## config.mk

```make
export PLATFORM = asap7
export DESIGN_NAME = uart_fifo_ctrl_flat
export DESIGN_NICKNAME = d
export VERILOG_FILES = /design/src/rtl/uart_fifo_pkg.sv /design/src/rtl/uart_fifo_ctrl_if.sv /design/src/rtl/uart_sync_fifo.sv /design/src/rtl/uart_fifo_ctrl.sv /design/src/flat_wrapper.sv
export SDC_FILE = /design/constraint.sdc
export NUM_CORES = 1
export LEC_CHECK = 0
export BUFFER_PORTS_ARGS = -buffer_cell BUFx3_ASAP7_75t_R
export CORE_AREA = 3 3 17.5 32.1
export CORNER = BC
export DETAILED_ROUTE_END_ITERATION = 6
export DIE_AREA = 0 0 20.5 35.1
export PLACE_DENSITY = 0.79
export SYNTH_ARGS = -nofsm -noshare
export SYNTH_HDL_FRONTEND = slang
export SYNTH_SLANG_ARGS = --single-unit
```

## constraint.sdc

```tcl
# times in ps, capacitances in fF
create_clock -name i_pclk -period 710 [get_ports i_pclk]
set_input_delay 35.5 -clock i_pclk [delete_from_list [all_inputs] [get_ports i_pclk]]
set_output_delay 35.5 -clock i_pclk [all_outputs]
set_load 2 [all_outputs]
```

## src/rtl/uart_fifo_pkg.sv

```systemverilog
// uart_fifo_pkg: shared types and helpers for the UART TX/RX buffering stage.
//   rx_err_t   : per-character receive error flags {brk, fe, pe}
//   rxfiftl_e  : RX trigger-level select encoding
//   trig_level : maps a trigger select to an occupancy threshold
package uart_fifo_pkg;

  typedef struct packed {
    logic brk;
    logic fe;
    logic pe;
  } rx_err_t;

  typedef enum logic [1:0] {
    RXTL_ONE     = 2'b00,
    RXTL_QUARTER = 2'b01,
    RXTL_HALF    = 2'b10,
    RXTL_NEAR    = 2'b11
  } rxfiftl_e;

  function automatic int unsigned trig_level(rxfiftl_e sel, int unsigned depth);
    int unsigned lvl;
    case (sel)
      RXTL_ONE:     lvl = 1;
      RXTL_QUARTER: lvl = depth / 4;
      RXTL_HALF:    lvl = depth / 2;
      default:      lvl = depth - 2;
    endcase
    return lvl;
  endfunction

endpackage

```

## src/rtl/uart_fifo_ctrl_if.sv

```systemverilog
// uart_fifo_ctrl_if: bundle of the control, data and status signals between the
// APB register file / UART shift registers (master) and uart_fifo_ctrl (slave).
// Optional macro UART_FIFO_CTRL_TX_THRESH_EN adds txfiftl / tx_trig.
interface uart_fifo_ctrl_if #(
  parameter int DATA_W = 8,
  parameter int DEPTH  = 16,
  parameter int CNT_W  = $clog2(DEPTH) + 1
);
  logic              fifoen;
  logic              txclr;
  logic              rxclr;
  logic [1:0]        rxfiftl;
  logic              thr_wr_en;
  logic [DATA_W-1:0] pwdata;
  logic              tsr_load;
  logic              rx_push;
  logic [DATA_W-1:0] rsr_data;
  logic [2:0]        rx_err;
  logic              rbr_rd_en;
  logic              lsr_rd;
  logic              char_tick;

  logic [DATA_W-1:0] tx_data;
  logic              tx_empty;
  logic              tx_full;
  logic [CNT_W-1:0]  tx_cnt;
  logic [DATA_W+2:0] rbr;
  logic              rx_empty;
  logic              rx_full;
  logic [CNT_W-1:0]  rx_cnt;
  logic              rx_trig;
  logic              rx_overrun;
  logic              rx_fifo_err;
  logic              rx_timeout;
`ifdef UART_FIFO_CTRL_TX_THRESH_EN
  logic [1:0]        txfiftl;
  logic              tx_trig;
`endif

  modport master (
`ifdef UART_FIFO_CTRL_TX_THRESH_EN
    output txfiftl, input tx_trig,
`endif
    output fifoen, txclr, rxclr, rxfiftl, thr_wr_en, pwdata, tsr_load,
           rx_push, rsr_data, rx_err, rbr_rd_en, lsr_rd, char_tick,
    input  tx_data, tx_empty, tx_full, tx_cnt, rbr, rx_empty, rx_full,
           rx_cnt, rx_trig, rx_overrun, rx_fifo_err, rx_timeout
  );

  modport slave (
`ifdef UART_FIFO_CTRL_TX_THRESH_EN
    input txfiftl, output tx_trig,
`endif
    input  fifoen, txclr, rxclr, rxfiftl, thr_wr_en, pwdata, tsr_load,
           rx_push, rsr_data, rx_err, rbr_rd_en, lsr_rd, char_tick,
    output tx_data, tx_empty, tx_full, tx_cnt, rbr, rx_empty, rx_full,
           rx_cnt, rx_trig, rx_overrun, rx_fifo_err, rx_timeout
  );
endinterface

```

## src/rtl/uart_sync_fifo.sv

```systemverilog
// uart_sync_fifo: synchronous FIFO with run-time capacity (DEPTH or 1).
// Ports:
//   i_clk, i_rst      clock, synchronous active-high reset
//   i_clr             flush (wins over push/pop)
//   i_push, i_wdata   write request and data
//   i_pop             pop request
//   i_cap             current capacity; full means count == capacity
//   o_rdata           head entry, 0 while empty
//   o_empty, o_full   registered flags
//   o_cnt, o_cnt_nxt  registered occupancy and its next value
//   o_push_ok/o_pop_ok  the push/pop actually taken this cycle
module uart_sync_fifo #(
  parameter int W     = 8,
  parameter int DEPTH = 16,
  parameter int CNT_W = $clog2(DEPTH) + 1
) (
  input  logic             i_clk,
  input  logic             i_rst,
  input  logic             i_clr,
  input  logic             i_push,
  input  logic [W-1:0]     i_wdata,
  input  logic             i_pop,
  input  logic [CNT_W-1:0] i_cap,
  output logic [W-1:0]     o_rdata,
  output logic             o_empty,
  output logic             o_full,
  output logic [CNT_W-1:0] o_cnt,
  output logic [CNT_W-1:0] o_cnt_nxt,
  output logic             o_push_ok,
  output logic             o_pop_ok
);
  localparam int PTR_W = $clog2(DEPTH);

  logic [W-1:0]     r_mem [DEPTH];
  logic [PTR_W-1:0] r_wr_ptr;
  logic [PTR_W-1:0] r_rd_ptr;
  logic [CNT_W-1:0] r_cnt;
  logic             r_empty;
  logic             r_full;
  logic             w_push_ok;
  logic             w_pop_ok;
  logic [CNT_W-1:0] w_cnt_nxt;

  // A push into a full FIFO is only taken when a pop frees the slot this cycle.
  assign w_pop_ok  = !i_clr && i_pop && !r_empty;
  assign w_push_ok = !i_clr && i_push && (!r_full || w_pop_ok);

  always_comb begin
    w_cnt_nxt = r_cnt;
    if (i_clr) begin
      w_cnt_nxt = '0;
    end else begin
      case ({w_push_ok, w_pop_ok})
        2'b10:   w_cnt_nxt = r_cnt + CNT_W'(1);
        2'b01:   w_cnt_nxt = r_cnt - CNT_W'(1);
        default: w_cnt_nxt = r_cnt;
      endcase
    end
  end

  always_ff @(posedge i_clk) begin
    if (i_rst) begin
      r_wr_ptr <= '0;
      r_rd_ptr <= '0;
      r_cnt    <= '0;
      r_empty  <= 1'b1;
      r_full   <= 1'b0;
    end else begin
      if (i_clr) begin
        r_wr_ptr <= '0;
        r_rd_ptr <= '0;
      end else begin
        if (w_push_ok) r_wr_ptr <= r_wr_ptr + PTR_W'(1);
        if (w_pop_ok)  r_rd_ptr <= r_rd_ptr + PTR_W'(1);
      end
      r_cnt   <= w_cnt_nxt;
      r_empty <= (w_cnt_nxt == '0);
      r_full  <= (w_cnt_nxt == i_cap);
    end
  end

  // Storage needs no reset: the head is masked to 0 while empty.
  always_ff @(posedge i_clk) begin
    if (!i_rst && w_push_ok) r_mem[r_wr_ptr] <= i_wdata;
  end

  assign o_rdata   = r_empty ? '0 : r_mem[r_rd_ptr];
  assign o_empty   = r_empty;
  assign o_full    = r_full;
  assign o_cnt     = r_cnt;
  assign o_cnt_nxt = w_cnt_nxt;
  assign o_push_ok = w_push_ok;
  assign o_pop_ok  = w_pop_ok;
endmodule

```

## src/rtl/uart_fifo_ctrl.sv

```systemverilog
// uart_fifo_ctrl: TX/RX buffering between the APB register file and the UART
// shift registers. FIFO mode (fifoen=1) gives DEPTH entries per direction,
// otherwise a single holding register. Adds sticky RX overrun, error-in-FIFO,
// RX trigger level and RX character timeout.
// Ports:
//   i_pclk    system clock
//   i_preset  synchronous active-high reset
//   bus       uart_fifo_ctrl_if.slave (controls, data, status flags)
// Optional macro UART_FIFO_CTRL_TX_THRESH_EN: txfiftl input and registered
// tx_trig output (tx_cnt <= 0, DEPTH/4, DEPTH/2, 3*DEPTH/4).
module uart_fifo_ctrl
  import uart_fifo_pkg::*;
#(
  parameter int DATA_W   = 8,
  parameter int DEPTH    = 16,
  parameter int CNT_W    = $clog2(DEPTH) + 1,
  parameter int TO_CHARS = 4
) (
  input logic               i_pclk,
  input logic               i_preset,
  uart_fifo_ctrl_if.slave   bus
);
  localparam int TO_W = $clog2(TO_CHARS + 1);

  logic             r_fifoen_q;
  logic             w_mode_tgl;
  logic             w_txclr;
  logic             w_rxclr;
  logic [CNT_W-1:0] w_cap;
  logic             w_tx_push_ok;
  logic             w_tx_pop_ok;
  logic [CNT_W-1:0] w_tx_cnt_nxt;
  logic             w_rx_push_ok;
  logic             w_rx_pop_ok;
  logic [CNT_W-1:0] w_rx_cnt_nxt;
  rx_err_t          w_head_err;
  logic [CNT_W-1:0] w_rx_level;

  logic             r_overrun;
  logic [CNT_W-1:0] r_err_cnt;
  logic [CNT_W-1:0] w_err_cnt_nxt;
  logic [TO_W-1:0]  r_to_cnt;
  logic [TO_W-1:0]  w_to_cnt_nxt;
  logic             r_rx_timeout;
  logic             r_rx_trig;

  // A change of fifoen behaves as a simultaneous txclr and rxclr.
  assign w_mode_tgl = bus.fifoen ^ r_fifoen_q;
  assign w_txclr    = bus.txclr | w_mode_tgl;
  assign w_rxclr    = bus.rxclr | w_mode_tgl;
  assign w_cap      = bus.fifoen ? CNT_W'(DEPTH) : CNT_W'(1);

  uart_sync_fifo #(.W(DATA_W), .DEPTH(DEPTH), .CNT_W(CNT_W)) u_tx_fifo (
    .i_clk     (i_pclk),
    .i_rst     (i_preset),
    .i_clr     (w_txclr),
    .i_push    (bus.thr_wr_en),
    .i_wdata   (bus.pwdata),
    .i_pop     (bus.tsr_load),
    .i_cap     (w_cap),
    .o_rdata   (bus.tx_data),
    .o_empty   (bus.tx_empty),
    .o_full    (bus.tx_full),
    .o_cnt     (bus.tx_cnt),
    .o_cnt_nxt (w_tx_cnt_nxt),
    .o_push_ok (w_tx_push_ok),
    .o_pop_ok  (w_tx_pop_ok)
  );

  uart_sync_fifo #(.W(DATA_W + 3), .DEPTH(DEPTH), .CNT_W(CNT_W)) u_rx_fifo (
    .i_clk     (i_pclk),
    .i_rst     (i_preset),
    .i_clr     (w_rxclr),
    .i_push    (bus.rx_push),
    .i_wdata   ({bus.rx_err, bus.rsr_data}),
    .i_pop     (bus.rbr_rd_en),
    .i_cap     (w_cap),
    .o_rdata   (bus.rbr),
    .o_empty   (bus.rx_empty),
    .o_full    (bus.rx_full),
    .o_cnt     (bus.rx_cnt),
    .o_cnt_nxt (w_rx_cnt_nxt),
    .o_push_ok (w_rx_push_ok),
    .o_pop_ok  (w_rx_pop_ok)
  );

  assign w_head_err = rx_err_t'(bus.rbr[DATA_W+2:DATA_W]);
  assign w_rx_level = bus.fifoen ? CNT_W'(trig_level(rxfiftl_e'(bus.rxfiftl), DEPTH))
                                 : CNT_W'(1);

  // Counts stored entries that carry any error bit.
  always_comb begin
    w_err_cnt_nxt = r_err_cnt;
    if (w_rxclr) begin
      w_err_cnt_nxt = '0;
    end else begin
      if (w_rx_push_ok && (bus.rx_err != 3'b000)) w_err_cnt_nxt = w_err_cnt_nxt + CNT_W'(1);
      if (w_rx_pop_ok && (w_head_err != '0))      w_err_cnt_nxt = w_err_cnt_nxt - CNT_W'(1);
    end
  end

  // Idle character counter; only meaningful while FIFO mode holds data.
  always_comb begin
    w_to_cnt_nxt = r_to_cnt;
    if (w_rxclr || bus.rx_push || bus.rbr_rd_en || !bus.fifoen || bus.rx_empty) begin
      w_to_cnt_nxt = '0;
    end else if (bus.char_tick && (r_to_cnt != TO_W'(TO_CHARS))) begin
      w_to_cnt_nxt = r_to_cnt + TO_W'(1);
    end
  end

  always_ff @(posedge i_pclk) begin
    if (i_preset) begin
      r_fifoen_q   <= bus.fifoen;
      r_overrun    <= 1'b0;
      r_err_cnt    <= '0;
      r_to_cnt     <= '0;
      r_rx_timeout <= 1'b0;
      r_rx_trig    <= 1'b0;
    end else begin
      r_fifoen_q <= bus.fifoen;
      // A dropped push (not one discarded by a clear) outranks lsr_rd.
      if (bus.rx_push && !w_rxclr && !w_rx_push_ok) r_overrun <= 1'b1;
      else if (bus.lsr_rd)                          r_overrun <= 1'b0;
      r_err_cnt    <= w_err_cnt_nxt;
      r_to_cnt     <= w_to_cnt_nxt;
      r_rx_timeout <= (w_to_cnt_nxt == TO_W'(TO_CHARS));
      r_rx_trig    <= (w_rx_cnt_nxt >= w_rx_level);
    end
  end

  assign bus.rx_overrun  = r_overrun;
  assign bus.rx_fifo_err = (r_err_cnt != '0);
  assign bus.rx_timeout  = r_rx_timeout;
  assign bus.rx_trig     = r_rx_trig;

`ifdef UART_FIFO_CTRL_TX_THRESH_EN
  logic [CNT_W-1:0] w_tx_level;
  logic             r_tx_trig;

  always_comb begin
    case (bus.txfiftl)
      2'b00:   w_tx_level = '0;
      2'b01:   w_tx_level = CNT_W'(DEPTH / 4);
      2'b10:   w_tx_level = CNT_W'(DEPTH / 2);
      default: w_tx_level = CNT_W'((3 * DEPTH) / 4);
    endcase
  end

  always_ff @(posedge i_pclk) begin
    if (i_preset) r_tx_trig <= 1'b0;
    else          r_tx_trig <= (w_tx_cnt_nxt <= w_tx_level);
  end

  assign bus.tx_trig = r_tx_trig;
`else
  logic w_unused;
  assign w_unused = ^{w_tx_cnt_nxt, w_tx_push_ok, w_tx_pop_ok};
`endif
endmodule

```

## src/flat_wrapper.sv

```systemverilog
// flat-port wrapper written by rule: the top's interface ports become plain ports
module uart_fifo_ctrl_flat import uart_fifo_pkg::*;
#(
  parameter int DATA_W   = 8,
  parameter int DEPTH    = 16,
  parameter int CNT_W    = $clog2(DEPTH) + 1,
  parameter int TO_CHARS = 4
)
  (i_pclk, i_preset, bus_fifoen, bus_txclr, bus_rxclr, bus_rxfiftl, bus_thr_wr_en, bus_pwdata, bus_tsr_load, bus_rx_push, bus_rsr_data, bus_rx_err, bus_rbr_rd_en, bus_lsr_rd, bus_char_tick, bus_tx_data, bus_tx_empty, bus_tx_full, bus_tx_cnt, bus_rbr, bus_rx_empty, bus_rx_full, bus_rx_cnt, bus_rx_trig, bus_rx_overrun, bus_rx_fifo_err, bus_rx_timeout);
  uart_fifo_ctrl_if #(.DATA_W(DATA_W), .DEPTH(DEPTH), .CNT_W(CNT_W)) bus_i ();
  input logic i_pclk;
  input logic i_preset;
  input wire logic [$bits(bus_i.fifoen)-1:0] bus_fifoen;
  input wire logic [$bits(bus_i.txclr)-1:0] bus_txclr;
  input wire logic [$bits(bus_i.rxclr)-1:0] bus_rxclr;
  input wire logic [$bits(bus_i.rxfiftl)-1:0] bus_rxfiftl;
  input wire logic [$bits(bus_i.thr_wr_en)-1:0] bus_thr_wr_en;
  input wire logic [$bits(bus_i.pwdata)-1:0] bus_pwdata;
  input wire logic [$bits(bus_i.tsr_load)-1:0] bus_tsr_load;
  input wire logic [$bits(bus_i.rx_push)-1:0] bus_rx_push;
  input wire logic [$bits(bus_i.rsr_data)-1:0] bus_rsr_data;
  input wire logic [$bits(bus_i.rx_err)-1:0] bus_rx_err;
  input wire logic [$bits(bus_i.rbr_rd_en)-1:0] bus_rbr_rd_en;
  input wire logic [$bits(bus_i.lsr_rd)-1:0] bus_lsr_rd;
  input wire logic [$bits(bus_i.char_tick)-1:0] bus_char_tick;
  output wire logic [$bits(bus_i.tx_data)-1:0] bus_tx_data;
  output wire logic [$bits(bus_i.tx_empty)-1:0] bus_tx_empty;
  output wire logic [$bits(bus_i.tx_full)-1:0] bus_tx_full;
  output wire logic [$bits(bus_i.tx_cnt)-1:0] bus_tx_cnt;
  output wire logic [$bits(bus_i.rbr)-1:0] bus_rbr;
  output wire logic [$bits(bus_i.rx_empty)-1:0] bus_rx_empty;
  output wire logic [$bits(bus_i.rx_full)-1:0] bus_rx_full;
  output wire logic [$bits(bus_i.rx_cnt)-1:0] bus_rx_cnt;
  output wire logic [$bits(bus_i.rx_trig)-1:0] bus_rx_trig;
  output wire logic [$bits(bus_i.rx_overrun)-1:0] bus_rx_overrun;
  output wire logic [$bits(bus_i.rx_fifo_err)-1:0] bus_rx_fifo_err;
  output wire logic [$bits(bus_i.rx_timeout)-1:0] bus_rx_timeout;
  assign bus_i.fifoen = bus_fifoen;
  assign bus_i.txclr = bus_txclr;
  assign bus_i.rxclr = bus_rxclr;
  assign bus_i.rxfiftl = bus_rxfiftl;
  assign bus_i.thr_wr_en = bus_thr_wr_en;
  assign bus_i.pwdata = bus_pwdata;
  assign bus_i.tsr_load = bus_tsr_load;
  assign bus_i.rx_push = bus_rx_push;
  assign bus_i.rsr_data = bus_rsr_data;
  assign bus_i.rx_err = bus_rx_err;
  assign bus_i.rbr_rd_en = bus_rbr_rd_en;
  assign bus_i.lsr_rd = bus_lsr_rd;
  assign bus_i.char_tick = bus_char_tick;
  assign bus_tx_data = bus_i.tx_data;
  assign bus_tx_empty = bus_i.tx_empty;
  assign bus_tx_full = bus_i.tx_full;
  assign bus_tx_cnt = bus_i.tx_cnt;
  assign bus_rbr = bus_i.rbr;
  assign bus_rx_empty = bus_i.rx_empty;
  assign bus_rx_full = bus_i.rx_full;
  assign bus_rx_cnt = bus_i.rx_cnt;
  assign bus_rx_trig = bus_i.rx_trig;
  assign bus_rx_overrun = bus_i.rx_overrun;
  assign bus_rx_fifo_err = bus_i.rx_fifo_err;
  assign bus_rx_timeout = bus_i.rx_timeout;
  uart_fifo_ctrl #(.DATA_W(DATA_W), .DEPTH(DEPTH), .CNT_W(CNT_W), .TO_CHARS(TO_CHARS)) u_core (.i_pclk(i_pclk), .i_preset(i_preset), .bus(bus_i));
endmodule
```

## asap7_excerpts/config.mk

```make
# Some lines of asap7/config.mk
# A value set with ?= is a default, which the design's own settings replace.
export DONT_USE_CELLS          = *x1p*_ASAP7* *xp*_ASAP7*
export DONT_USE_CELLS          += SDF* ICG*
export PLACE_DENSITY ?= 0.60
export MIN_ROUTING_LAYER       ?= M2
export MIN_CLK_ROUTING_LAYER   ?= M4
export MAX_ROUTING_LAYER       ?= M7
```

## asap7_excerpts/tech.lef

```lef
# Some lines of asap7/lef/asap7_tech_1x_201209.lef
LAYER M2
  TYPE ROUTING ;
  DIRECTION HORIZONTAL ;
  WIDTH 0.018 ;
  PITCH 0.045 0.036 ;
END M2
LAYER M3
  TYPE ROUTING ;
  DIRECTION VERTICAL ;
  PITCH 0.036 ;
  WIDTH 0.018 ;
END M3
LAYER M4
  TYPE ROUTING ;
  DIRECTION HORIZONTAL ;
  PITCH 0.048 ;
  WIDTH 0.024 ;
END M4
LAYER M5
  TYPE ROUTING ;
  DIRECTION VERTICAL ;
  PITCH 0.048 ;
  WIDTH 0.024 ;
END M5
LAYER M6
  TYPE ROUTING ;
  DIRECTION HORIZONTAL ;
  PITCH 0.064 ;
  WIDTH 0.032 ;
END M6
LAYER M7
  TYPE ROUTING ;
  DIRECTION VERTICAL ;
  PITCH 0.064 ;
  WIDTH 0.032 ;
  TYPE ROUTING ;
  DIRECTION VERTICAL ;
END M7
# Some lines of asap7/lef/asap7sc7p5t_28_R_1x_220121a.lef
SITE asap7sc7p5t
  CLASS CORE ;
  SIZE 0.054 BY 0.270 ;
END asap7sc7p5t
```

## asap7_excerpts/setRC.tcl

```tcl
# Some lines of asap7/setRC.tcl
# kohm/um and fF/um, for estimates until the routed wires are extracted.
set_layer_rc -layer M2 -resistance 4.62311E-02 -capacitance 1.84542E-01
set_layer_rc -layer M3 -resistance 3.63251E-02 -capacitance 1.53955E-01
set_layer_rc -layer M4 -resistance 2.03083E-02 -capacitance 1.89434E-01
set_layer_rc -layer M5 -resistance 1.93005E-02 -capacitance 1.71593E-01
set_layer_rc -layer M6 -resistance 1.18619E-02 -capacitance 1.76146E-01
set_layer_rc -layer M7 -resistance 1.25311E-02 -capacitance 1.47030E-01
set_wire_rc -signal -resistance 3.23151E-02 -capacitance 1.73323E-01
set_wire_rc -clock -resistance 5.13971E-02 -capacitance 1.44549E-01
```

## asap7_excerpts/cells.lib

```liberty
/* Parts of the Liberty data used for synthesis and timing (excerpt, values as in the source). It
   holds, for a selection of cell families, the type with the most total area after synthesis. Some
   cells of the worst setup path after layout are included. Delay tables are given for some arcs of
   that path. Where several tables fit an arc's edges, the slowest sets its delay; tables that set
   no delay on this path are left out. The other tables are samples, cut to their first index
   points. All files have the units and conditions of the first. Everything else is left out. */
/* asap7/lib/NLDM/asap7sc7p5t_AO_RVT_FF_nldm_211120.lib.gz */
library (asap7sc7p5t_AO_RVT_FF_nldm_211120) {
  delay_model : table_lookup;
  capacitive_load_unit (1,ff);
  leakage_power_unit : "1pW";
  time_unit : "1ps";
  voltage_unit : "1V";
  nom_temperature : 0;
  nom_voltage : 0.77;
  operating_conditions (PVT_0P77V_0C) {
    process : 1;
    temperature : 0;
    voltage : 0.77;
  }
  lu_table_template (delay_template_7x7_x1) {
    variable_1 : input_net_transition;
    variable_2 : total_output_net_capacitance;
  }
  power_lut_template (power_template_7x7_x1) {
    variable_1 : input_transition_time;
    variable_2 : total_output_net_capacitance;
  }
  cell (AO21x1_ASAP7_75t_R) {
    area : 0.08748;
    leakage_power () {
      value : 82.0151;
    }
    pin (Y) {
      direction : output;
      function : "(A1 * A2) + (B)";
      max_capacitance : 46.08;
      internal_power () {
        related_pin : "B";
        when : "(!A1 * !A2)";
        rise_power (power_template_7x7_x1) {
          index_1 ("5, 10");
          index_2 ("0.72, 1.44, 2.88");
          values ( \
            "0.124563, 0.130423, 0.135505", \
            "0.118582, 0.123404, 0.128664" \
          );
        }
      }
    }
    pin (A1) {
      direction : input;
      capacitance : 0.620008;
      rise_capacitance : 0.620008;
      fall_capacitance : 0.611597;
    }
    pin (A2) {
      direction : input;
      capacitance : 0.634173;
      rise_capacitance : 0.634173;
      fall_capacitance : 0.634001;
    }
    pin (B) {
      direction : input;
      capacitance : 0.634463;
      rise_capacitance : 0.626818;
      fall_capacitance : 0.634463;
    }
  }
  cell (AO32x1_ASAP7_75t_R) {
    area : 0.11664;
    pin (Y) {
      direction : output;
      function : "(A1 * A2 * A3) + (B1 * B2)";
      max_capacitance : 46.08;
      timing () {
        related_pin : "B2";
        timing_sense : positive_unate;
        timing_type : combinational;
        when : "(A1 * A2 * !A3 * B1)";
        cell_fall (delay_template_7x7_x1) {
          index_1 ("5, 10, 20, 40, 80, 160, 320");
          index_2 ("0.72, 1.44, 2.88, 5.76, 11.52, 23.04, 46.08");
          values ( \
            "20.9491, 23.4262, 27.5459, 34.786, 48.3803, 75.12, 128.402", \
            "22.3644, 24.8512, 28.9608, 36.2063, 49.8099, 76.5502, 129.833", \
            "25.5046, 27.9711, 32.1009, 39.3443, 52.9414, 79.6802, 132.964", \
            "31.3721, 33.835, 38.1096, 45.3074, 59.019, 85.7427, 139.036", \
            "39.7385, 42.3619, 46.6577, 54.0337, 67.7743, 94.5449, 147.815", \
            "51.5792, 54.4751, 58.9684, 66.4794, 79.9093, 106.959, 160.443", \
            "68.613, 71.9, 76.836, 84.6859, 98.4374, 125.059, 178.413" \
          );
        }
      }
    }
    pin (A1) {
      direction : input;
      capacitance : 0.555933;
      rise_capacitance : 0.551033;
      fall_capacitance : 0.555933;
    }
    pin (A2) {
      direction : input;
      capacitance : 0.469737;
      rise_capacitance : 0.469737;
      fall_capacitance : 0.466388;
    }
    pin (A3) {
      direction : input;
      capacitance : 0.517448;
      rise_capacitance : 0.517448;
      fall_capacitance : 0.513832;
    }
    pin (B1) {
      direction : input;
      capacitance : 0.485909;
      rise_capacitance : 0.485159;
      fall_capacitance : 0.485909;
    }
    pin (B2) {
      direction : input;
      capacitance : 0.443089;
      rise_capacitance : 0.443089;
      fall_capacitance : 0.437955;
    }
  }
}
/* asap7/lib/NLDM/asap7sc7p5t_SIMPLE_RVT_FF_nldm_211120.lib.gz */
library (asap7sc7p5t_SIMPLE_RVT_FF_nldm_250407) {
  lu_table_template (delay_template_7x7) {
    variable_1 : input_net_transition;
    variable_2 : total_output_net_capacitance;
  }
  cell (NAND2x2_ASAP7_75t_R) {
    area : 0.1458;
    pin (Y) {
      direction : output;
      function : "(!A) + (!B)";
      max_capacitance : 92.16;
      timing () {
        related_pin : "B";
        timing_sense : negative_unate;
        timing_type : combinational;
        cell_rise (delay_template_7x7) {
          index_1 ("5, 10, 20, 40, 80, 160, 320");
          index_2 ("1.44, 2.88, 5.76, 11.52, 23.04, 46.08, 92.16");
          values ( \
            "6.34255, 8.44249, 12.4331, 20.1678, 35.4578, 65.9191, 126.773", \
            "7.92297, 10.0419, 14.0515, 21.8378, 37.182, 67.673, 128.519", \
            "10.1703, 12.9648, 17.418, 25.23, 40.6147, 71.1516, 132.055", \
            "13.4707, 17.103, 22.9483, 32.1045, 47.5638, 78.1597, 139.102", \
            "18.4065, 23.1983, 30.8732, 42.9056, 61.3501, 92.3147, 153.208", \
            "26.0384, 32.2279, 42.4121, 58.3301, 82.613, 119.963, 181.664", \
            "38.362, 46.5426, 59.8287, 80.7345, 113.105, 162.384, 237.035" \
          );
        }
      }
    }
    pin (A) {
      direction : input;
      capacitance : 2.09909;
      rise_capacitance : 2.09909;
      fall_capacitance : 2.03619;
    }
    pin (B) {
      direction : input;
      capacitance : 2.22176;
      rise_capacitance : 2.21795;
      fall_capacitance : 2.22176;
    }
  }
  cell (NOR2x1_ASAP7_75t_R) {
    area : 0.08748;
    cell_leakage_power : 45.8729;
    leakage_power () {
      value : 45.8729;
    }
    pin (Y) {
      direction : output;
      function : "(!A * !B)";
      max_capacitance : 46.08;
    }
    pin (A) {
      direction : input;
      capacitance : 1.08944;
      rise_capacitance : 1.05275;
      fall_capacitance : 1.08944;
    }
    pin (B) {
      direction : input;
      capacitance : 1.10419;
      rise_capacitance : 1.10419;
      fall_capacitance : 1.10223;
    }
  }
}
/* asap7/lib/NLDM/asap7sc7p5t_SEQ_RVT_FF_nldm_220123.lib */
library (asap7sc7p5t_SEQ_RVT_FF_nldm_220123) {
  lu_table_template (delay_template_7x7) {
    variable_1 : input_net_transition;
    variable_2 : total_output_net_capacitance;
  }
  power_lut_template (passive_power_template_7x1) {
    variable_1 : input_transition_time;
  }
  cell (DFFHQNx1_ASAP7_75t_R) {
    area : 0.2916;
    leakage_power () {
      value : 150.698;
    }
    pin (QN) {
      direction : output;
      function : "IQN";
      max_capacitance : 46.08;
    }
    pin (CLK) {
      direction : input;
      capacitance : 0.52201;
      rise_capacitance : 0.517449;
      fall_capacitance : 0.52201;
      internal_power () {
        when : "(!D * !QN)";
        fall_power (passive_power_template_7x1) {
          index_1 ("5, 10, 20");
          values ( \
            "0.729938, 0.724046, 0.718802" \
          );
        }
      }
    }
    pin (D) {
      direction : input;
      capacitance : 0.62135;
      rise_capacitance : 0.62135;
      fall_capacitance : 0.619256;
    }
    ff (IQN,IQNN) {
      clocked_on : "CLK";
      next_state : "!D";
    }
  }
  cell (DFFHQNx2_ASAP7_75t_R) {
    area : 0.30618;
    pin (QN) {
      direction : output;
      function : "IQN";
      max_capacitance : 92.16;
      timing () {
        related_pin : "CLK";
        timing_sense : non_unate;
        timing_type : rising_edge;
        cell_fall (delay_template_7x7) {
          index_1 ("5, 10, 20, 40, 80, 160, 320");
          index_2 ("1.44, 2.88, 5.76, 11.52, 23.04, 46.08, 92.16");
          values ( \
            "39.9083, 43.9944, 50.5164, 60.307, 76.102, 104.324, 158.391", \
            "41.4538, 45.5373, 52.0612, 61.8517, 77.669, 105.848, 159.919", \
            "44.188, 48.2708, 54.794, 64.5851, 80.403, 108.583, 162.654", \
            "48.1432, 52.2227, 58.7419, 68.5314, 84.3531, 112.534, 166.609", \
            "53.3144, 57.3981, 63.9267, 73.7042, 89.5405, 117.754, 171.809", \
            "59.9845, 64.0592, 70.5744, 80.354, 96.1821, 124.364, 178.501", \
            "68.22, 72.2877, 78.7983, 88.5969, 104.403, 132.608, 186.727" \
          );
        }
      }
    }
    pin (CLK) {
      direction : input;
      capacitance : 0.521959;
      rise_capacitance : 0.517415;
      fall_capacitance : 0.521959;
    }
    pin (D) {
      direction : input;
      capacitance : 0.621553;
      rise_capacitance : 0.621553;
      fall_capacitance : 0.619432;
    }
    ff (IQN,IQNN) {
      clocked_on : "CLK";
      next_state : "!D";
    }
  }
}
```

The excerpt's cells in the synthesized netlist
Instances and area
  DFFHQNx1: count 354, total area 103.226 um2
  AO21x1: count 306, total area 26.769 um2
  NOR2x1: count 211, total area 18.458 um2
  AO32x1: count 2, total area 0.233 um2
  NAND2x2: count 1, total area 0.146 um2
  other types (43): count 1073, total area 98.721 um2
  all cells: count 1947, total area 247.554 um2

Worst setup path after layout, arc by arc
Extracted parasitics: loads include the wires, and delays are computed at the effective capacitance, not at the whole load.
Launch
  kind: register to output
  clock arrival at the launching flip-flop: 68.5 ps
Arc by arc
  DFFHQNx2: timing arc CLK to QN, edges rise to fall, input wire delay 0.0 ps, input slew 17.7 ps, output load 32.27 fF, cell delay 80.3 ps, output arrival 148.8 ps
  INVx2: timing arc A to Y, edges fall to rise, input wire delay 20.5 ps, input slew 121.2 ps, output load 58.10 fF, cell delay 106.1 ps, output arrival 275.4 ps
  AO21x1: timing arc A2 to Y, edges rise to rise, input wire delay 35.6 ps, input slew 228.6 ps, output load 1.11 fF, cell delay 30.3 ps, output arrival 341.3 ps
  AOI221x1: timing arc A2 to Y, edges rise to fall, input wire delay 0.1 ps, input slew 13.6 ps, output load 0.68 fF, cell delay 13.7 ps, output arrival 355.1 ps
  AO32x1: timing arc B2 to Y, edges fall to fall, input wire delay 0.1 ps, input slew 29.0 ps, output load 4.13 fF, cell delay 37.5 ps, output arrival 392.7 ps
  NAND2x2: timing arc B to Y, edges fall to rise, input wire delay 0.9 ps, input slew 27.1 ps, output load 5.68 fF, cell delay 19.0 ps, output arrival 412.5 ps
  INVx3: timing arc A to Y, edges rise to fall, input wire delay 0.6 ps, input slew 44.6 ps, output load 5.35 fF, cell delay 14.4 ps, output arrival 427.6 ps
  BUFx3: timing arc A to Y, edges fall to fall, input wire delay 0.1 ps, input slew 19.3 ps, output load 2.70 fF, cell delay 17.8 ps, output arrival 445.5 ps
At the end point
  arrival: 446.2 ps
  required time: 674.5 ps
  setup slack: 228.3 ps

==> summary.txt <==
Outcome
  – Status: complete, no violations

Worst setup path
  – Worst setup EP type: output pin
  – Critical Path AT: 446 ps
  – Crit path max fanout: 71
  – Required time of the worst setup path: between 600 and 700 ps
  – CP Launch Type: flip-flop
  – Worst-path cell chain: INVx2, AO21x1, AOI221x1, AO32x1, NAND2x2, INVx3, BUFx3
  – Slowest CP cell: INVx2
  – Critical path start-end classification: reg -> out
  – CP peak stage delay: around 110 ps

Routing
  – Drt wl/cell: 2.24 µm
  – DRT M2 WL: about 1700 µm
  – Initial DRC count: between 300 and 400
  – M3 Routed Length: about 2700 µm
  – DR WL M4: 340 µm
  – DR vias/cell: around 7.4
  – ANT nets after route: 0
  – DRT Pass-1 Iters: 5
  – Residual DRC count: 0
  – DR vias: 15900
  – Total Routed Length: 4790 µm

STA
  – RSZ-0062 raised after global routing: false
  – Hold violation total from the final report: 0
  – Slew Limit Headroom: 27.2%
  – Count of pins over their slew limit: 0
  – Final period util: 67.8%
  – Final setup skew: 7.02 ps
  – Setup TNS: 0 ps
  – Worst Max-Slew Pin Slew: 233 ps
  – Final min period: slightly below 500 ps
  – Final setup viols: 0
  – Fmax: 2080 MHz

Finish
  – Final cell count without fillers: 2137
  – Nets: around 2000
  – Layout area overhead: 3.92%
  – Inserted Diodes: 0
  – Share of post-route cells with drive strength above 1: 29.5%
  – Filler cell count: about 2100

Global routing
  – Vias in the first global route: 14800
  – Global-route wire length before repair: between 7000 and 8000 µm
  – GRT Residual Overflow: 0
  – GRT Util Overall: 7.79%
  – Largest net degree at the start of global routing: 72

Clock network
  – Clk pin slew, worst setup/hold paths: between 15 and 20 ps
  – Hold-fix buffers, CTS: 32
  – Clock latency at the later pin of the worst-skew pair: roughly 67 ps
  – CTS H-tree depth: 1
  – CTS resizes: 0
  – Setup bufs post-CTS: 0
  – CTS tree: done
  – CTS Buf Count: 17
  – Clock root cell: BUFx8
  – Clock Tree Buf Depth: 3
  – CTS sink cnt: 354

Placed design
  – Dpl hpwl: roughly 3400 µm
  – PortBufs: a little under 70
  – Placed cells: approximately 2100
  – Routability congestion estimate: 0.566

Power and ir drop
  – Power Density: 5580 nW/µm²
  – Maximum VDD drop: around 2.6 mV
  – Leak Pwr: 179 nW

Die
  – Initial Util: about three fifths
  – Total core area: 414 µm²
  – Die height: 35.1 µm
  – I/O Pins: 69
  – Die Area: 720 µm²
  – Row count: 106
  – Die width: 20.5 µm

Logic synthesis
  – Yosys reg bits: 354
  – Cell Area, Synth: between 200 and 250 µm²
  – Sequential share of the synthesized area: approximately two fifths
  – Syn Inst Count: 1947
  – Top_reg_cell synth: DFFHQNx1
  – Post-synth cell types: 48
  – Synth top area cells: DFFHQNx1 (42%), AO21x1 (11%), NOR2x1 (7.5%)
  – Avg Inst Size Synth: between 0.1 and 0.15 µm²
  – Synth area leader: DFFHQNx1
  – Syn_nets: just under 2000
  – Synth top area share: around two fifths
  – Post-synth ARST share: 0%
  – Yosys Warn Count: 1

Flow run
  – Max-Cap Viols: 0

Worst hold path
  – Worst hold path class: in -> reg
==> final cells by class <==
type                    instances  area, µm²  area share [%]
repair buffers                104       8.63            3.36
inverters                     122       5.47            2.13
flip-flops and latches        354        103            40.1
well taps                     212       6.18            2.40
clock inverters                 3      0.467           0.181
multi-input cells            1319        126            49.1
clock buffers                  23       6.87            2.67
==> metrics by stage <==
step / power (W) / hold slack (ps) / util [%] / worst slack [ps] / instance area, µm²
floorplan: 0.000908 / 26.3 / - / 424 / 248
global placement: 0.000923 / 44.5 / 59.8 / 305 / 248
detailed placement: 0.000924 / 44.5 / 59.8 / 299 / 248
CTS: 0.00144 / 2.97 / 62.1 / 246 / 257
global route: 0.00146 / 1.82 / 62.1 / 219 / 257
finish: 0.00143 / 3.86 / 62.1 / 228 / 257
==> report_power, final <==
part / total (W) / internal, W / switching [W] / leakage, nW
registers: 0.000789 / 0.000775 / 0.0000137 / 46.6
logic: 0.000111 / 0.0000636 / 0.0000475 / 125
clock network: 0.000535 / 0.000279 / 0.000255 / 7.08
==> flip-flops by register name, indices dropped and copies added, names as in the netlist, named ones only <==
signal	count
u_core.u_rx_fifo.o_full	1
u_core.u_rx_fifo.r_rd_ptr	4
u_core.u_tx_fifo.o_cnt	5
u_core.u_tx_fifo.r_rd_ptr	4
u_core.r_to_cnt	3
u_core.u_rx_fifo.o_cnt	5
u_core.r_fifoen_q	1
u_core.bus.rx_timeout	1
u_core.u_rx_fifo.r_mem	176
u_core.u_tx_fifo.o_empty	1
u_core.u_rx_fifo.r_wr_ptr	4
u_core.u_rx_fifo.o_empty	1
u_core.r_err_cnt	5
u_core.bus.rx_overrun	1
u_core.bus.rx_trig	1
u_core.u_tx_fifo.r_mem	128
u_core.u_tx_fifo.o_full	1
u_core.u_tx_fifo.r_wr_ptr	4
==> cells by family after synthesis <==
logic type,synth area share [%]
AO/OA/AOI/OAI,25.7
XOR/XNOR,1.20
adder cells (fa/ha/maj),0.247
buffers and inverters,7.25
flip-flops,41.7
AND/OR/NAND/NOR,23.9
==> layout by cell type, fill, tap and decap left out, types with 3 or more instances in the layout <==
cell type  instances
DFFHQNx1         352
AO21x1           306
NOR2x1           211
NAND2x1          188
OA21x2           170
AND2x2           131
INVx1            117
OA211x2           86
BUFx3             72
OAI21x1           50
AND3x1            48
OR3x1             38
BUFx2             33
BUFx16f           14
AND4x1            13
XNOR2x2           11
OR2x2              9
OR4x1              6
XNOR2x1            4
AND4x2             4
INVx3              4
OR5x1              3
AO221x1            3
OA31x2             3
AOI21x1            3
FAx1               3
BUFx8              3
BUFx24             3
==> per-layer routing <==
metal	global-route usage, %	share of wire (%)	vias up
M1	-	-	6412
M2	15.4	35	8771
M3	18.5	56	615
M4	1.67	7.1	61
M5	1.40	2.0	0
M6	0	0	0
M7	0	0	-
==> path summary, 6_finish.rpt <==
check | from | to | slack, ps | cells after the start
setup / recovery | flip-flop | bus_rbr[8] | 228 | 7
hold / removal | bus_rsr_data[1] | u_core.u_rx_fifo.r_mem[8][1] | 4 | 3
setup reg to reg | flip-flop | u_core.r_err_cnt[0] | 277 | 9
hold reg to reg | u_core.u_rx_fifo.r_mem[8][9] | u_core.u_rx_fifo.r_mem[8][9] | 45 | 2
==> Yosys cell counts, drive strengths merged, types with 15 or more instances <==
library cell and count:
AND4 17, AND2 131, NOR2 211, OA211 86, XNOR2 15, INV 122
OA21 170, AO21 307, BUF 152, DFFHQN 354, AND3 50, NAND2 189
OAI21 50, OR3 39
==> critical path, delay by kind of cell (launching register included) <==
kind / cells / cell delay, ps
buffers and inverters: 3 / 138
and+or+nand+nor: 1 / 19
DFF: 1 / 80
AOI/OAI and AO/OA: 3 / 82
(Power assumes the default switching activity.)
